### src/rtl/ex_mem_skid_reg.sv
// EX/MEM pipeline register with a valid/ready handshake and a one-entry skid buffer.
// IN_READY and OUT_VALID are decoded from the registered state only. This means
// neither ready nor valid has a combinational path through the block.
module ex_mem_skid_reg #(
  parameter int XLEN  = 32,
  parameter int RD_W  = 5,
  parameter int CNT_W = 16
) (
  input  logic             CLK,
  input  logic             RESET,
  input  logic             IN_VALID,
  output logic             IN_READY,
  input  logic             IN_FLUSH,
  input  logic [RD_W-1:0]  IN_INSTRUCTION,
  input  logic [XLEN-1:0]  IN_PC,
  input  logic [XLEN-1:0]  IN_ALU_RESULT,
  input  logic [XLEN-1:0]  IN_DATA2,
  input  logic [XLEN-1:0]  IN_IMMEDIATE,
  input  logic             IN_DATAMEMSEL,
  input  logic [3:0]       IN_READ_WRITE,
  input  logic [1:0]       IN_WB_SEL,
  input  logic             IN_REG_WRITE_EN,
  output logic             OUT_VALID,
  input  logic             OUT_READY,
  output logic [RD_W-1:0]  OUT_INSTRUCTION,
  output logic [XLEN-1:0]  OUT_PC,
  output logic [XLEN-1:0]  OUT_ALU_RESULT,
  output logic [XLEN-1:0]  OUT_DATA2,
  output logic [XLEN-1:0]  OUT_IMMEDIATE,
  output logic             OUT_DATAMEMSEL,
  output logic [3:0]       OUT_READ_WRITE,
  output logic [1:0]       OUT_WB_SEL,
  output logic             OUT_REG_WRITE_EN,
  output logic [CNT_W-1:0] OUT_STALL_CNT
);

  typedef enum logic [1:0] {
    EMPTY = 2'd0,
    ONE   = 2'd1,
    FULL  = 2'd2
  } state_t;

  typedef struct packed {
    logic [RD_W-1:0] rd;
    logic [XLEN-1:0] pc;
    logic [XLEN-1:0] alu;
    logic [XLEN-1:0] data2;
    logic [XLEN-1:0] imm;
    logic            dms;
    logic [3:0]      rw;
    logic [1:0]      wb;
    logic            rwe;
  } entry_t;

  state_t state_q, state_d;
  entry_t main_q, main_d;
  entry_t skid_q, skid_d;
  entry_t in_entry;
  logic [CNT_W-1:0] stall_q;
  logic out_valid;
  logic in_ready;
  logic accept;
  logic drain;

  assign in_entry = '{rd: IN_INSTRUCTION, pc: IN_PC, alu: IN_ALU_RESULT, data2: IN_DATA2,
                      imm: IN_IMMEDIATE, dms: IN_DATAMEMSEL, rw: IN_READ_WRITE,
                      wb: IN_WB_SEL, rwe: IN_REG_WRITE_EN};

  // The skid holds an entry only in FULL. Ready is simply "the skid is free".
  assign out_valid = (state_q != EMPTY);
  assign in_ready  = (state_q != FULL);
  assign accept    = IN_VALID & in_ready;
  assign drain     = out_valid & OUT_READY;

  // Next-state logic. A flush overrides every other event and loads nothing.
  always_comb begin
    state_d = state_q;
    main_d  = main_q;
    skid_d  = skid_q;
    if (IN_FLUSH) begin
      state_d = EMPTY;
    end else begin
      case (state_q)
        EMPTY: begin
          if (accept) begin
            main_d  = in_entry;
            state_d = ONE;
          end
        end
        ONE: begin
          case ({accept, drain})
            2'b11: main_d = in_entry;
            2'b10: begin
              skid_d  = in_entry;
              state_d = FULL;
            end
            2'b01: state_d = EMPTY;
            default: state_d = ONE;
          endcase
        end
        FULL: begin
          if (drain) begin
            main_d  = skid_q;
            state_d = ONE;
          end
        end
        default: state_d = EMPTY;
      endcase
    end
  end

  // State and entry storage. Reset drops both entries and zeroes every field.
  always_ff @(posedge CLK or posedge RESET) begin
    if (RESET) begin
      state_q <= EMPTY;
      main_q  <= '0;
      skid_q  <= '0;
    end else begin
      state_q <= state_d;
      main_q  <= main_d;
      skid_q  <= skid_d;
    end
  end

  // Count cycles where the memory stage back-pressures a valid entry.
  // The count saturates and only reset clears it, so flushes do not hide stalls.
  always_ff @(posedge CLK or posedge RESET) begin
    if (RESET) begin
      stall_q <= '0;
    end else if (out_valid && !OUT_READY && (stall_q != {CNT_W{1'b1}})) begin
      stall_q <= stall_q + {{(CNT_W-1){1'b0}}, 1'b1};
    end
  end

  assign IN_READY         = in_ready;
  assign OUT_VALID        = out_valid;
  assign OUT_INSTRUCTION  = main_q.rd;
  assign OUT_PC           = main_q.pc;
  assign OUT_ALU_RESULT   = main_q.alu;
  assign OUT_DATA2        = main_q.data2;
  assign OUT_IMMEDIATE    = main_q.imm;
  assign OUT_DATAMEMSEL   = main_q.dms;
  assign OUT_WB_SEL       = main_q.wb;
  // Gate the side effects so a stale main entry can never write memory or the register file.
  assign OUT_READ_WRITE   = out_valid ? main_q.rw : 4'b0000;
  assign OUT_REG_WRITE_EN = out_valid & main_q.rwe;
  assign OUT_STALL_CNT    = stall_q;

endmodule

### config.mk
export PLATFORM = asap7
export DESIGN_NAME = ex_mem_skid_reg
export DESIGN_NICKNAME = d
export VERILOG_FILES = /design/src/rtl/ex_mem_skid_reg.sv
export SDC_FILE = /design/constraint.sdc
export NUM_CORES = 1
export LEC_CHECK = 0
export ABC_AREA = 1
export BUFFER_PORTS_ARGS = -buffer_cell BUFx2_ASAP7_75t_R
export CORE_MARGIN = 1
export CORE_UTILIZATION = 34
export CORNER = BC
export CTS_BUF_LIST = BUFx4_ASAP7_75t_R
export DETAILED_ROUTE_END_ITERATION = 8
export GPL_ROUTABILITY_DRIVEN = 0
export PLACE_DENSITY = 0.64
export SYNTH_ARGS = -nofsm -noshare
export SYNTH_HDL_FRONTEND = slang
export SYNTH_SLANG_ARGS = --single-unit
export TNS_END_PERCENT = 1
### constraint.sdc
# times in ps, capacitances in fF
create_clock -name CLK -period 1020 [get_ports CLK]
set_input_delay 51 -clock CLK [delete_from_list [all_inputs] [get_ports CLK]]
set_output_delay 51 -clock CLK [all_outputs]
set_load 5 [all_outputs]
==> results.py <==
metrics = {
    "floorplanning": {
        "io_pins": 305,
        "fp.dieH_microns": 28.2,
        "dieArea_sq_um": 796,
        "start_util_pct": 34.4,
        "die_w_microns": 28.2,
        "row_count": 96,
        "core_sq_um": 679,
    },
    "routing": {
        "drt_pre_antenna_iters": 3,
        "topRoutingLayerUsed": "M5",
        "vias": 16300,
        "m4_length_microns": 516,
        "wl_microns": 4890,
        "first_iter_violations": 305,
        "route.detailed.drc": 0,
        "wl_per_cell_microns": 1.82,
        "wl_m3_microns": 2290,
        "wl_m2_microns": 1880,
        "detail_route.vias_per_cell": 6.03,
        "postRouteAntennaNets": 0,
    },
    "worst_setup_path": {
        "path_max_fanout": 75,
        "rr_worst_depth": 7,
        "crit_arrival_ps": 561,
        "crit_path_max_incr_delay_ps": 74,
        "r2r-end": "OUT_DATA2[15]$_DFFE_PP0P_",
        "critPathKind": "flip-flop to flip-flop",
        "reg2reg_from": "state_q[0]$_DFFE_PP0P_",
        "crit_start": "state_q[0]$_DFFE_PP0P_",
        "worstPathCellList": "NAND2x2 -> OR2x2 -> AO21x2 -> BUFx6f -> BUFx3 -> NAND2x1 -> OAI21x1",
        "cp_slowest_cell": "NAND2x2",
        "critPathLaunchType": "flip-flop",
        "r2r_slack_ps": 517,
        "end_kind": "flip-flop",
        "required_ps": 1078,
    },
    "clock_network": {
        "clk_latency_ps": 75,
        "post_cts_resized": 0,
        "cts_tree": "built",
        "cts_buffers": 54,
        "cts_sinks": 300,
        "clk_pin_slew_ps": 13,
        "cts_buffer_depth": 3,
        "cts_root_buffer": "BUFx4",
        "cts_max_level": 2,
    },
    "sta": {
        "slew_headroom_pct": 16.8,
        "fmax_mhz": 1990,
        "slew_viol_final": 0,
        "tns_ps": 0,
        "fin_crit_sh_pct": 49.3,
        "clock_skew_ps": 5.80,
        "setup-violations-final": 0,
        "hold_viol_final": 0,
        "grt_setup_unrepaired": "no",
        "hold_ws_ps": 1.07,
        "worstMarginPinSlew_ps": 266,
        "min_period_ps": 503,
    },
    "place": {
        "post-place-cells": 2360,
        "placed_cell_area_sq_um": 260,
        "io_buffers": 304,
        "hpwl_microns": 3240,
    },
    "layout": {
        "nFillCells": 3319,
        "diodes": 0,
        "final-instance-count-excl-fill": 2695,
        "drive_gt1_share_pct": 31.8,
        "layout.area.seq_sq_um": 114,
        "fin_area_sq_um": 287,
        "nNetsFinal": 2567,
        "multiInputGateArea_sq_um": 91.0,
        "area_growth_pct": 22.6,
    },
    "grt": {
        "grt_pass1_wl_microns": 7810,
        "grt_start_max_net_pins": 115,
        "grt_usage_pct": 7.35,
        "grt_pass1_vias": 15500,
        "grt_overflow": 0,
    },
    "power_and_ir_drop": {
        "power_density_nw_per_um2": 8220,
        "power_leakage_nw": 126,
        "vdd.ir_drop.worst_uv": 2350,
    },
    "yosys": {
        "ys_seq_elements": 300,
        "ys_warn_count": 1,
        "syn_area_per_cell_sq_um": 0.135,
        "synthesis.area_sq_um": 234,
        "ys_seq_area_share_pct": 48.6,
        "synth_cells": 1731,
        "synth_cell_type_count": 25,
    },
    "run": {
        "drv_cap": 0,
    },
    "min_path": {
        "hp-class": "input port to async pin",
    },
    "outcome": {
        "status": "complete, no violations",
    },
}
==> cell usage after synthesis <==
library cell / instances / area [sq um]
AND2x2: 7 / 0.612
BUFx3: 17 / 1.49
NAND2x1: 263 / 23.0
NAND2x2: 2 / 0.292
INVx2: 2 / 0.117
BUFx4f: 23 / 2.68
INVx1: 246 / 10.8
BUFx6f: 2 / 0.292
NAND3x1: 4 / 0.642
OAI21x1: 151 / 17.6
BUFx2: 188 / 13.7
AO21x1: 183 / 16.0
OA21x2: 103 / 10.5
NOR3x1: 6 / 0.962
AOI21x1: 9 / 1.05
AOI211x1: 1 / 0.175
OA211x2: 1 / 0.117
DFFASRHQNx1: 300 / 114
AND3x1: 4 / 0.350
NOR2x2: 2 / 0.292
OR3x1: 1 / 0.0875
OR2x2: 1 / 0.0875
NOR2x1: 208 / 18.2
XOR2x2: 6 / 0.962
TIEHIx1: 1 / 0.0437
==> cell usage in the layout, fill, tap and decap left out, types with 2 or more instances in the layout <==
cell,netlist,layout
NOR2x1,208,208
TIEHIx1,1,300
NOR3x1,6,6
XOR2x2,6,6
AND3x1,4,4
DFFASRHQNx1,300,300
BUFx2,188,549
INVx1,246,245
NAND2x1,263,263
OA21x2,103,103
NAND3x1,4,4
OAI21x1,151,151
AOI21x1,9,9
INVx2,2,10
BUFx4,0,80
BUFx3,17,8
NOR2x2,2,2
NAND2x2,2,2
AO21x1,183,182
BUFx6f,2,6
AND2x2,7,7
==> worst max-delay path by stage <==
| stage | end | slack (ps) | depth (start not counted) |
|---|---|---|---|
| after global placement | OUT_DATA2[14]$_DFFE_PP0P_ | 558 | 8 |
| after global routing | OUT_DATA2[15]$_DFFE_PP0P_ | 498 | 8 |
| after CTS | OUT_DATA2[10]$_DFFE_PP0P_ | 553 | 8 |
| after detailed placement | OUT_DATA2[15]$_DFFE_PP0P_ | 559 | 8 |
| final | OUT_DATA2[15]$_DFFE_PP0P_ | 517 | 7 |
| after floorplan | OUT_ALU_RESULT[0]$_DFFE_PP0P_ | 396 | 1 |
==> power by group <==
group	internal, W	switching, W	total, W
Combinational	0.000470	0.000688	0.00116
Clock	0.000187	0.000164	0.000351
Sequential	0.000743	0.000105	0.000848
Total	0.00140	0.000957	0.00236
==> logic make-up after synthesis <==
| logic type | share of synthesized area (%) |
|---|---|
| AOI/OAI and AO/OA | 19.5 |
| xor gates and xnor gates | 0.412 |
| buffers and inverters | 12.4 |
| DFF | 48.6 |
| other | 0.0187 |
| and+or+nand+nor | 19.0 |
==> worst max-delay path, delay by kind of cell (launching register included) <==
family	cells	cell delay [ps]
AND/OR/NAND/NOR	3	123
AO/OA/AOI/OAI	2	74
buffers and inverters	2	117
flip-flops	1	57
==> registers in the layout, indices dropped and copies added (netlist names) <==
register and flops:
OUT_DATA2 32, OUT_STALL_CNT 16, skid_q 141, OUT_IMMEDIATE 32, state_q 2, OUT_ALU_RESULT 32
OUT_WB_SEL 2, main_q 5, OUT_INSTRUCTION 5, OUT_PC 32, OUT_DATAMEMSEL 1
==> through the flow <==
| step | util [%] | total power [W] | worst slack (ps) |
|---|---|---|---|
| final | 42.2 | 0.00236 | 517 |
| after global routing | 42.2 | 0.00245 | 498 |
| after CTS | 42.2 | 0.00237 | 553 |
| after detailed placement | 38.3 | 0.00199 | 559 |
| after global placement | 38.2 | 0.00198 | 558 |
| after floorplan | - | 0.00189 | 396 |
==> layout make-up <==
type                    instances  share of cell area (%)
flip-flops and latches        300                    39.7
multi-input cells             952                    31.7
repair buffers                565                    14.7
tie cells                     300                    4.58
inverters                     248                    3.82
clock buffers                  80                    2.85
well taps                     241                    2.45
clock inverters                 9                   0.183
==> timing repair <==
action	CTS	global route
setup buffers	0	0
hold buffers	243	2
endpoints found under the hold margin	266	2
==> metal layers <==
metal  vias up  track usage (%)
M7           -                0
M6           0                0
M5           0             1.92
M4         218             2.49
M3         880             14.3
M2        8863             17.5
M1        6290                -
Note: power is estimated with default switching activity, not from simulation.
